--- config.mk ---
export PLATFORM = ihp-sg13g2
export DESIGN_NAME = echo_wb_ctrl
export DESIGN_NICKNAME = d
export VERILOG_FILES = /design/src/rtl/echo_wb_ctrl.sv
export SDC_FILE = /design/constraint.sdc
export NUM_CORES = 1
export LEC_CHECK = 0
export ABC_AREA = 0
export BUFFER_PORTS_ARGS = -buffer_cell sg13g2_buf_1
export CAP_MARGIN = 0
export CORE_MARGIN = 22
export CORE_UTILIZATION = 52
export DETAILED_ROUTE_END_ITERATION = 10
export PLACE_DENSITY = 0.82
export SLEW_MARGIN = 25
export SYNTH_ARGS = -nofsm -noshare
export SYNTH_HDL_FRONTEND = slang
export SYNTH_SLANG_ARGS = --single-unit
export TNS_END_PERCENT = 10
--- constraint.sdc ---
create_clock -name clk -period 5.7 [get_ports clk]
set_input_delay 1.14 -clock clk [delete_from_list [all_inputs] [get_ports clk]]
set_output_delay 1.14 -clock clk [all_outputs]
set_load 0.02 [all_outputs]
--- src/rtl/echo_wb_ctrl.sv ---
// echo_wb_ctrl: sequencer and write-back controller for the voice-corruptor echo loop.
//
// Owns the circular delay RAM. For every accepted sample tick it reads the delayed echo
// sample, strobes the gain stage (t1..t4), mixes the gain result G with the live input,
// saturates the sum to 10 bits, emits it on y_out and writes half of it back into the RAM.
//
// Ports:
//   clk, rst_n             clock (rising edge), asynchronous active-low reset
//   sample_tick            one-cycle pulse per audio sample
//   x_in, mode, delay_len  live sample, echo path select, echo delay (taken on accepted tick)
//   G                      signed gain-stage result, valid the cycle after the t1/t2/t3 strobe
//   ram_q                  delay RAM read data (synchronous RAM, 1-cycle latency)
//   t1, t2, t3, t4         gain-stage strobes (t4 clears the gain stage)
//   ram_addr, ram_we,
//   ram_wdata              delay RAM address (registered), write enable, write data
//   y_out, y_valid         mixed output sample (held) and its one-cycle update pulse
//   busy, overrun          sample in flight; sticky flag for a tick seen while busy
module echo_wb_ctrl #(
    parameter int unsigned ADDR_W = 13
) (
    input  logic                     clk,
    input  logic                     rst_n,
    input  logic                     sample_tick,
    input  logic signed [9:0]        x_in,
    input  logic        [1:0]        mode,
    input  logic        [ADDR_W-1:0] delay_len,
    input  logic signed [9:0]        G,
    input  logic        [8:0]        ram_q,
    output logic                     t1,
    output logic                     t2,
    output logic                     t3,
    output logic                     t4,
    output logic        [ADDR_W-1:0] ram_addr,
    output logic                     ram_we,
    output logic        [8:0]        ram_wdata,
    output logic signed [9:0]        y_out,
    output logic                     y_valid,
    output logic                     busy,
    output logic                     overrun
);

    typedef enum logic [2:0] {
        StIdle,
        StRaddr,
        StStrobe,
        StCapt,
        StWrite,
        StClr
    } state_e;

    state_e                state_q, state_d;
    logic [ADDR_W-1:0]     wr_ptr_q, wr_ptr_d;
    logic signed [9:0]     x_q, x_d;
    logic [1:0]            mode_q, mode_d;
    logic [ADDR_W-1:0]     ram_addr_q, ram_addr_d;
    logic signed [9:0]     y_q, y_d;
    logic                  overrun_q, overrun_d;

    logic signed [9:0]     g_sel;
    logic signed [10:0]    sum;

    // Bypass mode ignores the gain stage entirely.
    assign g_sel = (mode_q == 2'b11) ? 10'sd0 : G;
    assign sum   = {x_q[9], x_q} + {g_sel[9], g_sel};

    always_comb begin
        state_d    = state_q;
        wr_ptr_d   = wr_ptr_q;
        x_d        = x_q;
        mode_d     = mode_q;
        ram_addr_d = ram_addr_q;
        y_d        = y_q;
        overrun_d  = overrun_q | (sample_tick && (state_q != StIdle));
        t1         = 1'b0;
        t2         = 1'b0;
        t3         = 1'b0;
        t4         = 1'b0;
        ram_we     = 1'b0;
        ram_wdata  = 9'd0;
        y_valid    = 1'b0;

        unique case (state_q)
            StIdle: begin
                if (sample_tick) begin
                    x_d        = x_in;
                    mode_d     = mode;
                    // Read address is registered so it is on the RAM pins during RADDR.
                    ram_addr_d = wr_ptr_q - delay_len;
                    state_d    = StRaddr;
                end
            end
            StRaddr: begin
                state_d = StStrobe;
            end
            StStrobe: begin
                t1      = (mode_q == 2'b00);
                t2      = (mode_q == 2'b01);
                t3      = (mode_q == 2'b10);
                state_d = StCapt;
            end
            StCapt: begin
                // Overflow iff the two top bits of the 11-bit sum disagree.
                if (sum[10] != sum[9]) begin
                    y_d = sum[10] ? -10'sd512 : 10'sd511;
                end else begin
                    y_d = sum[9:0];
                end
                ram_addr_d = wr_ptr_q;
                state_d    = StWrite;
            end
            StWrite: begin
                y_valid   = 1'b1;
                ram_we    = 1'b1;
                // Arithmetic shift right by one of a 10-bit value fits 9 bits exactly.
                ram_wdata = y_q[9:1];
                state_d   = StClr;
            end
            StClr: begin
                t4       = 1'b1;
                wr_ptr_d = wr_ptr_q + 1'b1;
                state_d  = StIdle;
            end
            default: begin
                state_d = StIdle;
            end
        endcase
    end

    always_ff @(posedge clk or negedge rst_n) begin
        if (!rst_n) begin
            state_q    <= StIdle;
            wr_ptr_q   <= '0;
            x_q        <= '0;
            mode_q     <= '0;
            ram_addr_q <= '0;
            y_q        <= '0;
            overrun_q  <= 1'b0;
        end else begin
            state_q    <= state_d;
            wr_ptr_q   <= wr_ptr_d;
            x_q        <= x_d;
            mode_q     <= mode_d;
            ram_addr_q <= ram_addr_d;
            y_q        <= y_d;
            overrun_q  <= overrun_d;
        end
    end

    assign ram_addr = ram_addr_q;
    assign y_out    = y_q;
    assign busy     = (state_q != StIdle);
    assign overrun  = overrun_q;

endmodule

==> impl_summary.txt, run 1 <==
----------------------------------------------------
[Layout]
  Area growth from synthesis to layout ... 9.57%
  Non-Filler Instances ... roughly 500
  Fin nets ... 540
  Fraction of final layout cells with drive strength greater than 1 ... about 4.2%
  # diodes ... 0

[Clocking]
  Clock tree from TritonCTS ... done
  Clock-pin slew on the worst setup and hold paths ... 50 ps
  Number of buffers created by CTS ... 9
  CTS resizes ... 0
  Clk root buf ... buf_4
  Clock tree buffer depth ... 2
  H-tree depth reported by CTS ... 3
  Clk Latency, worst-skew pair ... approximately 230 ps
  Count of hold-fix buffers inserted at cts ... 0
  Number of sinks driven by the clock tree ... 52
  Post-CTS Setup Bufs ... 0

[Timing]
  Final-layout worst hold slack ... 285 ps
  Sum Neg Setup Slack ... 0 ps
  Worst-Margin Slew ... about 240 ps
  Final worst path period need ... ~2800 ps
  Final setup vio count ... 0
  Setup Skew ... 2.49 ps
  Relative max-transition margin ... 90.3%
  Number of max-slew violations in the final report ... 0
  Number of hold-slack violations in the final timing report ... 0
  Final period util ... 48.6%
  Unrepaired setup endpoints after global routing ... false
  Maximum frequency from static timing analysis ... about 360 MHz
  Pins over their fanout limit ... 0

[Detailed routing]
  Total Metal3 wirelength after detailed routing ... between 5 and 6 mm
  Total Wirelength ... roughly 12 mm
  Total via count after detailed routing ... ~3000
  Wire length on Metal4 ... 490 um
  DRT Pass-1 Iters ... 4
  First DRT Iteration DRCs ... 150
  Metal2 routed wirelength after detailed routing ... 6.50 mm
  Routed length per placed instance ... about 24 um
  # DRC ... 0
  Average vias per placed instance ... roughly 6.1
  Antenna Violating Nets Remaining ... 0

[Floorplan]
  I/O pins ... 87
  Die Ht ... 152 um
  Row count ... 28
  Total Die Area ... about 0.023 mm^2
  Core region area ... about 0.011 mm^2
  Die Width ... ~150 um
  Initial standard-cell utilization of the core ... 53.2%
  Number of tap instances ... 0

[Place]
  Routability congestion estimate from global placement ... around 0.52
  Sum of net half-perimeters after detailed placement ... about 10 mm
  Cell Count Post-Placement ... between 400 and 500
  Number of I/O port buffers ... 77

[Yosys]
  Post-Synthesis Mean Instance Area ... roughly 15 um^2
  Number of warning messages in the yosys log ... 1
  Prevailing post-synth register cell ... dfrbpq_1
  Fraction of post-synthesis cell area in the top cell type by area ... 41.9%
  Number of flip-flops and latches in the synthesized netlist ... 52
  Synthesized cell area ... approximately 0.006 mm^2
  Number of nets in the synthesized netlist ... between 400 and 500
  Mapped Cells ... approximately 410
  Fraction of the yosys area taken by sequential cells ... between 40% and 50%
  Top cell types by occurrence after synthesis ... dfrbpq_1, nand2_1, inv_1
  Distinct cell type count of the synthesized netlist ... 36
  Most common cell in the netlist ... dfrbpq_1
  Synth area leader ... dfrbpq_1
  Synth area leaders ... dfrbpq_1, xnor2_1, nand2_1, o21ai_1, a22oi_1

[GRT]
  Grt total ovfl ... 0
  Maximum number of pins on one net before global-route repair ... 9
  Wire length of the first global-routing pass ... 19.1 mm
  Number of global-route vias before repair ... approximately 3000
  Aggregate global-route resource usage ... 7.10%
  Initial antenna violation count ... 0

[Job]
  Number of maximum-capacitance violations ... 0

[Critical path]
  Arrival time of data at the critical path endpoint ... roughly 2900 ps
  Launching element type of the critical path ... input pin
  Endpoint required time on the critical path ... about 5800 ps
  Crit Path Max Fanout ... 6
  Critical Path End Type ... register
  Crit Path Category ... input pin to register

[Power and ir drop]
  Power Dens Cells ... 217 mW/mm^2
  Leakage power ... 325 nW
  Overall power after layout ... 0.00145 W
  IR Drop Worst-Case VDD ... around 3.7 mV

[Worst hold path]
  Worst hold path class ... register to register

[Run status]
  Run status ... complete, no violations

----------------------------------------------------
cells in the final DEF, fill, tap and decap left out, types with 2 or more instances in the layout:
cell type,netlist,final
and2_1,15,15
nand2_1,48,48
a21o_1,6,6
a221oi_1,4,4
and4_1,2,2
and3_1,4,4
nor2b_1,9,9
o21ai_1,37,37
nand2b_1,10,10
dfrbpq_1,52,52
xor2_1,5,5
mux2_1,9,9
buf_1,11,100
inv_1,39,43
nor2_2,2,2
a21oi_1,19,19
nor4_1,7,7
nand3_1,11,11
nor2_1,15,15
nand4_1,7,7
a21oi_2,5,5
buf_4,4,9
or3_1,2,2
a22oi_1,24,24
xnor2_1,31,31
nor3_1,11,11
report_power, final:
| group | internal (W) | switching [W] |
|---|---|---|
| Combinational | 0.000225 | 0.000329 |
| Sequential | 0.000679 | 0.0000748 |
| Clock | 0.0000604 | 0.0000762 |
registers in the layout, indices dropped and copies added (netlist names):
signal / count
wr_ptr_q: 13
overrun: 1
state_q: 3
y_out: 10
ram_addr: 13
x_q: 10
mode_q: 2
path summary, 6_finish.rpt:
path | startpoint | cells after the start | slack, ps | endpoint
max in group asynchronous | rst_n | 4 | 3730 | ram_addr[1]
min | overrun | 1 | 280 | overrun
max reg2reg | wr_ptr_q[0] | 11 | 3700 | ram_addr[11]
max | delay_len[0] | 12 | 2930 | ram_addr[11]
min reg2reg | overrun | 1 | 280 | overrun
min in group asynchronous | rst_n | 1 | 1160 | x_q[5]
critical path: stages:
cell	delay, ps
buf_1	70
nor2b_2	150
a21oi_2	110
a221oi_1	240
a21o_1	220
a22oi_1	150
o21ai_1	160
nand4_1	190
a21oi_2	130
xor2_1	130
xnor2_1	70
o21ai_1	100
layout make-up:
type,count,area (um^2)
clock inverter,4,21.8
inverter,39,212
fill,637,4760
multi-input combinational,291,3030
clock buffer,9,131
sequential,52,2550
timing repair buffer,100,726
stage by stage:
stage          cell area, um^2  setup WS [ps]  util [%]
2_1_floorplan             6080           3090         -
3_3_place_gp              6510           2850      57.0
3_5_place_dp              6510           2700      57.0
4_1_cts                   6670           2950      58.3
5_1_grt                   6670           2760      58.3
6_report                  6670           2930      58.3
routing by layer:
layer / GRT usage, % / up-vias / share of wire, %
Metal1: - / 1599 / -
Metal2: 18.8 / 1339 / 54
Metal3: 10.3 / 85 / 42
Metal4: 0.434 / 0 / 4.1
Metal5: 0 / - / 0
cells by family after synthesis:
family | after synthesis | share of synthesized area (%)
AOI/OAI and AO/OA | 95 | 16.0
xor gates and xnor gates | 36 | 8.59
buffers and inverters | 65 | 8.35
DFF | 52 | 41.9
muxes | 10 | 3.01
and+or+nand+nor | 150 | 22.1
(Power assumes the default switching activity.)
==> run 2, diff against run 1 <==
--- a/config.mk
+++ b/config.mk
@@ -9,7 +9,7 @@
 export BUFFER_PORTS_ARGS = -buffer_cell sg13g2_buf_1
 export CAP_MARGIN = 0
 export CORE_MARGIN = 22
-export CORE_UTILIZATION = 52
+export CORE_UTILIZATION = 50
 export DETAILED_ROUTE_END_ITERATION = 10
 export PLACE_DENSITY = 0.82
 export SLEW_MARGIN = 25
==> constraint.sdc (replaced) <==
create_clock -name clk -period 2.42 [get_ports clk]
set_input_delay 0.484 -clock clk [delete_from_list [all_inputs] [get_ports clk]]
set_output_delay 0.484 -clock clk [all_outputs]
set_load 0.02 [all_outputs]
==> run 2 against run 1 <==
Setup slack worse by 2600 ps. Core utilization is 2.9 points lower. Clock skew is 3.2 ps higher. First-iteration DRC count up 25%.
==> impl_summary.txt, run 2 (same netlist as run 1, synthesis figures left out) <==
----------------------------------------------------
[Run status]
  Run status ... complete, no violations

[Timing]
  Final setup vio count ... 0
  Maximum frequency from static timing analysis ... roughly 470 MHz
  Pins over their fanout limit ... 0
  Final worst path period need ... between 2000 and 2500 ps
  Number of hold-slack violations in the final timing report ... 0
  Setup Skew ... between 5 and 6 ps
  Sum Neg Setup Slack ... 0 ps
  Number of max-slew violations in the final report ... 0
  Worst-Margin Slew ... between 200 and 250 ps
  Relative max-transition margin ... between 90% and 100%
  Final period util ... slightly below 90%
  Unrepaired setup endpoints after global routing ... false

[Detailed routing]
  Wire length on Metal4 ... 501 um
  Routed length per placed instance ... approximately 24 um
  Total Wirelength ... around 12 mm
  First DRT Iteration DRCs ... 188
  Metal2 routed wirelength after detailed routing ... 6.23 mm
  Antenna Violating Nets Remaining ... 0
  DRT Pass-1 Iters ... 4
  Average vias per placed instance ... between 6 and 7
  Total Metal3 wirelength after detailed routing ... ~5.2 mm
  # DRC ... 0
  Total via count after detailed routing ... 3026

[Place]
  Sum of net half-perimeters after detailed placement ... 9.93 mm
  Routability congestion estimate from global placement ... between 0.5 and 0.6
  Number of I/O port buffers ... 77

[Clocking]
  Clk root buf ... buf_4
  Clock tree from TritonCTS ... done
  Clk Latency, worst-skew pair ... 230 ps
  Number of sinks driven by the clock tree ... 52
  H-tree depth reported by CTS ... 3
  CTS resizes ... 0
  Post-CTS Setup Bufs ... 0
  Count of hold-fix buffers inserted at cts ... 0
  Clock-pin slew on the worst setup and hold paths ... about 50 ps
  Number of buffers created by CTS ... 9
  Clock tree buffer depth ... 2

[GRT]
  Aggregate global-route resource usage ... 6.94%
  Grt total ovfl ... 0
  Number of global-route vias before repair ... approximately 3000
  Wire length of the first global-routing pass ... roughly 19 mm
  Initial antenna violation count ... 0
  Maximum number of pins on one net before global-route repair ... 9

[Worst hold path]
  Worst hold path class ... register to register

[Critical path]
  Crit Path Max Fanout ... 5
  Endpoint required time on the critical path ... between 2000 and 3000 ps
  Crit Path Category ... input pin to register
  Launching element type of the critical path ... input pin
  Critical Path End Type ... register
  Arrival time of data at the critical path endpoint ... approximately 2200 ps

[Power and ir drop]
  Leakage power ... roughly 360 nW
  IR Drop Worst-Case VDD ... approximately 5.7 mV
  Power Dens Cells ... between 500 and 600 mW/mm^2

[Floorplan]
  Die Ht ... 154 um
  Core region area ... approximately 0.012 mm^2
  Number of tap instances ... 0
  I/O pins ... between 80 and 90
  Initial standard-cell utilization of the core ... roughly half
  Die Width ... 154 um
  Row count ... 29
  Total Die Area ... 0.0238 mm^2

[Layout]
  Area growth from synthesis to layout ... 9.81%
  Fin nets ... roughly 540
  Finished Core Util ... between 50% and 60%
  Most common cell after layout, fill and taps aside ... buf_1
  # diodes ... 0
  Fraction of final layout cells with drive strength greater than 1 ... under 10%
  Highest-count cells in the layout ignoring fill and taps ... buf_1, dfrbpq_1, nand2_1

[Job]
  Number of maximum-capacitance violations ... 0

----------------------------------------------------
[run 2: changes by cell type in the layout (fill, tap and decap cells not counted)]
cell and change:
buf_1 +2
[run 2: path summary, 6_finish.rpt]
check | from | end | slack (ps) | cells past startpoint
setup / recovery | G[0] | y_out[1] | 300 | 13
hold / removal | overrun | overrun | 290 | 1
setup reg to reg | x_q[0] | y_out[1] | 400 | 12
hold reg to reg | overrun | overrun | 290 | 1
max in group asynchronous | rst_n | ram_addr[11] | 1310 | 3
min in group asynchronous | rst_n | y_out[9] | 580 | 1
[run 2: final cells by class]
class | count | area, um^2
clock buffers | 9 | 131
repair buffers | 102 | 740
multi-input cells | 291 | 3030
inverters | 39 | 212
fillers | 685 | 5370
clock inverters | 4 | 21.8
flip-flops and latches | 52 | 2550
[run 2: power by group]
group          total [W]  switching (W)  internal, W
Combinational    0.00132       0.000786     0.000533
Sequential       0.00177       0.000172      0.00160
Clock           0.000322       0.000180     0.000142
Total            0.00341        0.00114      0.00227
[run 2: critical path, stage by stage]
cell and delay [ps]:
buf_1 80, a21o_1 120, a21oi_2 90, o21ai_1 160, a21oi_2 120, nor4_1 260, nor4_2 140, o21ai_1 120
a22oi_1 140, nor4_1 190, nor2_2 100, buf_1 120, a22oi_1 90
[run 2: per-layer routing]
| metal | track usage, % | share of wire, % | vias up |
|---|---|---|---|
| Metal1 | - | - | 1598 |
| Metal2 | 18.5 | 52 | 1338 |
| Metal3 | 10.3 | 43 | 90 |
| Metal4 | 0 | 4.2 | 0 |
| Metal5 | 0 | 0 | - |
[run 2: per-stage QoR]
step / hold WS, ps / setup WS [ps] / instances / area, um^2 / power (W)
floorplan: 278 / 470 / 408 / 6080 / 0.00278
global placement: 272 / 237 / 484 / 6530 / 0.00305
detailed placement: 284 / 119 / 484 / 6530 / 0.00311
CTS: 298 / 366 / 497 / 6680 / 0.00344
global route: 313 / 143 / 497 / 6680 / 0.00365
finish: 294 / 303 / 497 / 6680 / 0.00341
==> run 3, diff against run 2 <==
--- a/config.mk
+++ b/config.mk
@@ -10,8 +10,10 @@
 export CAP_MARGIN = 0
 export CORE_MARGIN = 22
 export CORE_UTILIZATION = 50
+export CTS_CLUSTER_DIAMETER = 120
 export DETAILED_ROUTE_END_ITERATION = 10
 export PLACE_DENSITY = 0.82
+export SETUP_SLACK_MARGIN = 0.5
 export SLEW_MARGIN = 25
 export SYNTH_ARGS = -nofsm -noshare
 export SYNTH_HDL_FRONTEND = slang
==> run 3 against run 2 <==
Core utilization grew 1.6 points. Global-route usage grew 0.28 points. Largest cell class unchanged. Register-to-register slack gained 90 ps. Via count grew 5.9%. Count of clock-buffer cells in the layout is the same. Die area is the same. Non-clock buffer count grew 14. Clock power grew 2%. Critical path type unchanged. Worst hold slack lost 9.6 ps. First-iteration DRC count shrank 6.9%. Final area grew 2.9%. Maximum frequency grew 7.2%. Critical endpoint is now ram_addr[12].
==> impl_summary.txt, run 3 (same netlist as run 1, synthesis figures left out) <==
----------------------------------------------------
[Run status]
  Run status ... complete, no violations

[Critical path]
  Cell occurring most often along the worst timing path ... nand4_1
  Crit Path Max Fanout ... 4
  FF-to-FF End ... ram_addr[12]
  Critical Path End Type ... register
  Maximum single-stage delay on the critical path ... between 200 and 250 ps
  Worst reg2reg startpoint ... wr_ptr_q[1]
  Endpoint required time on the critical path ... ~2500 ps
  Ordered cell list for the critical path ... buf_16, nor2b_2, a21oi_2, a221oi_1, a21o_2, buf_1, nand4_1, nand4_1, nand4_1, a21oi_2, o21ai_1, buf_1, o21ai_1, nand4_1
  Library cell contributing the largest single delay on the critical path ... a221oi_1
  Launching element type of the critical path ... input pin
  Crit Path Category ... input pin to register
  Worst-case register-to-register setup slack ... 490 ps
  Arrival time of data at the critical path endpoint ... about 2100 ps
  Cells on worst reg2reg path ... 14

[Detailed routing]
  DRT Pass-1 Iters ... 5
  Total via count after detailed routing ... between 3000 and 4000
  # DRC ... 0
  Antenna Violating Nets Remaining ... 0
  Total Wirelength ... between 10 and 15 mm
  Routed length per placed instance ... about 24 um
  First DRT Iteration DRCs ... 175
  Average vias per placed instance ... approximately 6.3

[Floorplan]
  Row count ... 29
  Initial standard-cell utilization of the core ... about 50%
  Die Width ... between 150 and 200 um
  Die Ht ... 154 um
  Core region area ... 0.0120 mm^2
  Number of tap instances ... 0
  Total Die Area ... roughly 0.024 mm^2
  I/O pins ... 87

[Clocking]
  H-tree depth reported by CTS ... 3
  Clock-pin slew on the worst setup and hold paths ... about 50 ps
  Clk Latency, worst-skew pair ... between 200 and 250 ps
  Clk root buf ... buf_4
  Number of buffers created by CTS ... 9
  Number of sinks driven by the clock tree ... 52
  Clock tree buffer depth ... 2
  Clock tree from TritonCTS ... done

[Timing]
  Pins over their fanout limit ... 0
  Final worst path period need ... 1980 ps
  Unrepaired setup endpoints after global routing ... true
  Sum Neg Setup Slack ... 0 ps
  Worst Slack Setup Final ... roughly 440 ps
  Number of max-slew violations in the final report ... 0
  Worst-Margin Slew ... 358 ps
  Setup Skew ... about 10 ps
  Number of hold-slack violations in the final timing report ... 0
  Maximum frequency from static timing analysis ... slightly above 500 MHz
  Relative max-transition margin ... ~86%
  Final period util ... between 80% and 90%
  Final setup vio count ... 0

[Layout]
  Area growth from synthesis to layout ... 13.0%
  Most common cell after layout, fill and taps aside ... buf_1
  Highest-count cells in the layout ignoring fill and taps ... buf_1, dfrbpq_1, nand2_1
  # diodes ... 0
  Fin nets ... around 560
  Fraction of final layout cells with drive strength greater than 1 ... ~6.1%
  Finished Core Util ... roughly 57%

[Worst hold path]
  Worst hold path class ... register to register
  Cells on Worst Hold Path ... 1
  Worst hold start ... overrun
  Hold EP ... overrun

[Place]
  Sum of net half-perimeters after detailed placement ... about 10 mm
  Pre-CTS setup slack ... ~120 ps
  Routability congestion estimate from global placement ... 0.527
  Number of I/O port buffers ... between 70 and 80

[GRT]
  Aggregate global-route resource usage ... roughly 7.2%
  Grt total ovfl ... 0
  Number of global-route vias before repair ... 3054
  Initial antenna violation count ... 0
  Maximum number of pins on one net before global-route repair ... 9
  Wire length of the first global-routing pass ... between 15 and 20 mm

[Power and ir drop]
  Leakage power ... ~360 nW
  Power Dens Cells ... 505 mW/mm^2
  IR Drop Worst-Case VDD ... approximately 7.6 mV

[Job]
  Number of maximum-capacitance violations ... 0

----------------------------------------------------
run 3: layout make-up:
class,count,area (um^2)
Timing Repair Buffer,116,902
Fill cell,666,5170
Clock buffer,9,131
Multi-Input combinational cell,291,3060
Clock inverter,4,21.8
Sequential cell,52,2550
Inverter,39,212
run 3: power breakdown:
group	internal, W	switching [W]
Combinational	0.000557	0.000803
Sequential	0.00160	0.000183
Clock	0.000142	0.000188
Total	0.00230	0.00117
run 3: how the worst max path moves through the flow:
stage                 startpoint           end  depth (start not counted)
global placement    delay_len[1]  ram_addr[12]                         12
floorplan           delay_len[0]  ram_addr[11]                         12
global route         wr_ptr_q[1]  ram_addr[12]                         14
CTS                 delay_len[1]  ram_addr[12]                         13
finish              delay_len[0]  ram_addr[12]                         14
detailed placement  delay_len[1]  ram_addr[12]                         12
run 3: stage by stage:
step | area [um^2] | power (W) | std cells | hold slack, ps
final | 6880 | 0.00347 | 511 | 285
after global placement | 6530 | 0.00305 | 484 | 272
after CTS | 6780 | 0.00346 | 505 | 289
after floorplan | 6080 | 0.00278 | 408 | 278
after global routing | 6880 | 0.00369 | 511 | 304
after detailed placement | 6530 | 0.00311 | 484 | 275
run 3: critical path, delay by kind of cell:
family          cells  cell delay (ps)
simple gates        5              650
compound gates      6              750
buf+inv             3              220
run 3: repair_timing:
action / 4_1_cts / 5_1_grt
cloned: 0 / 0
setup buffers: 8 / 6
gates resized for setup: 5 / 5
pin swaps: 9 / 13
hold buffers: 0 / 0
setup endpoints to repair: 13 / 18
run 3: per-layer routing:
metal | GRT usage, % | vias up | wire length (um)
Metal5 | 0 | - | 4
Metal4 | 0.292 | 2 | 583
Metal3 | 10.1 | 116 | 5190
Metal2 | 19.7 | 1460 | 6710
Metal1 | - | 1628 | -
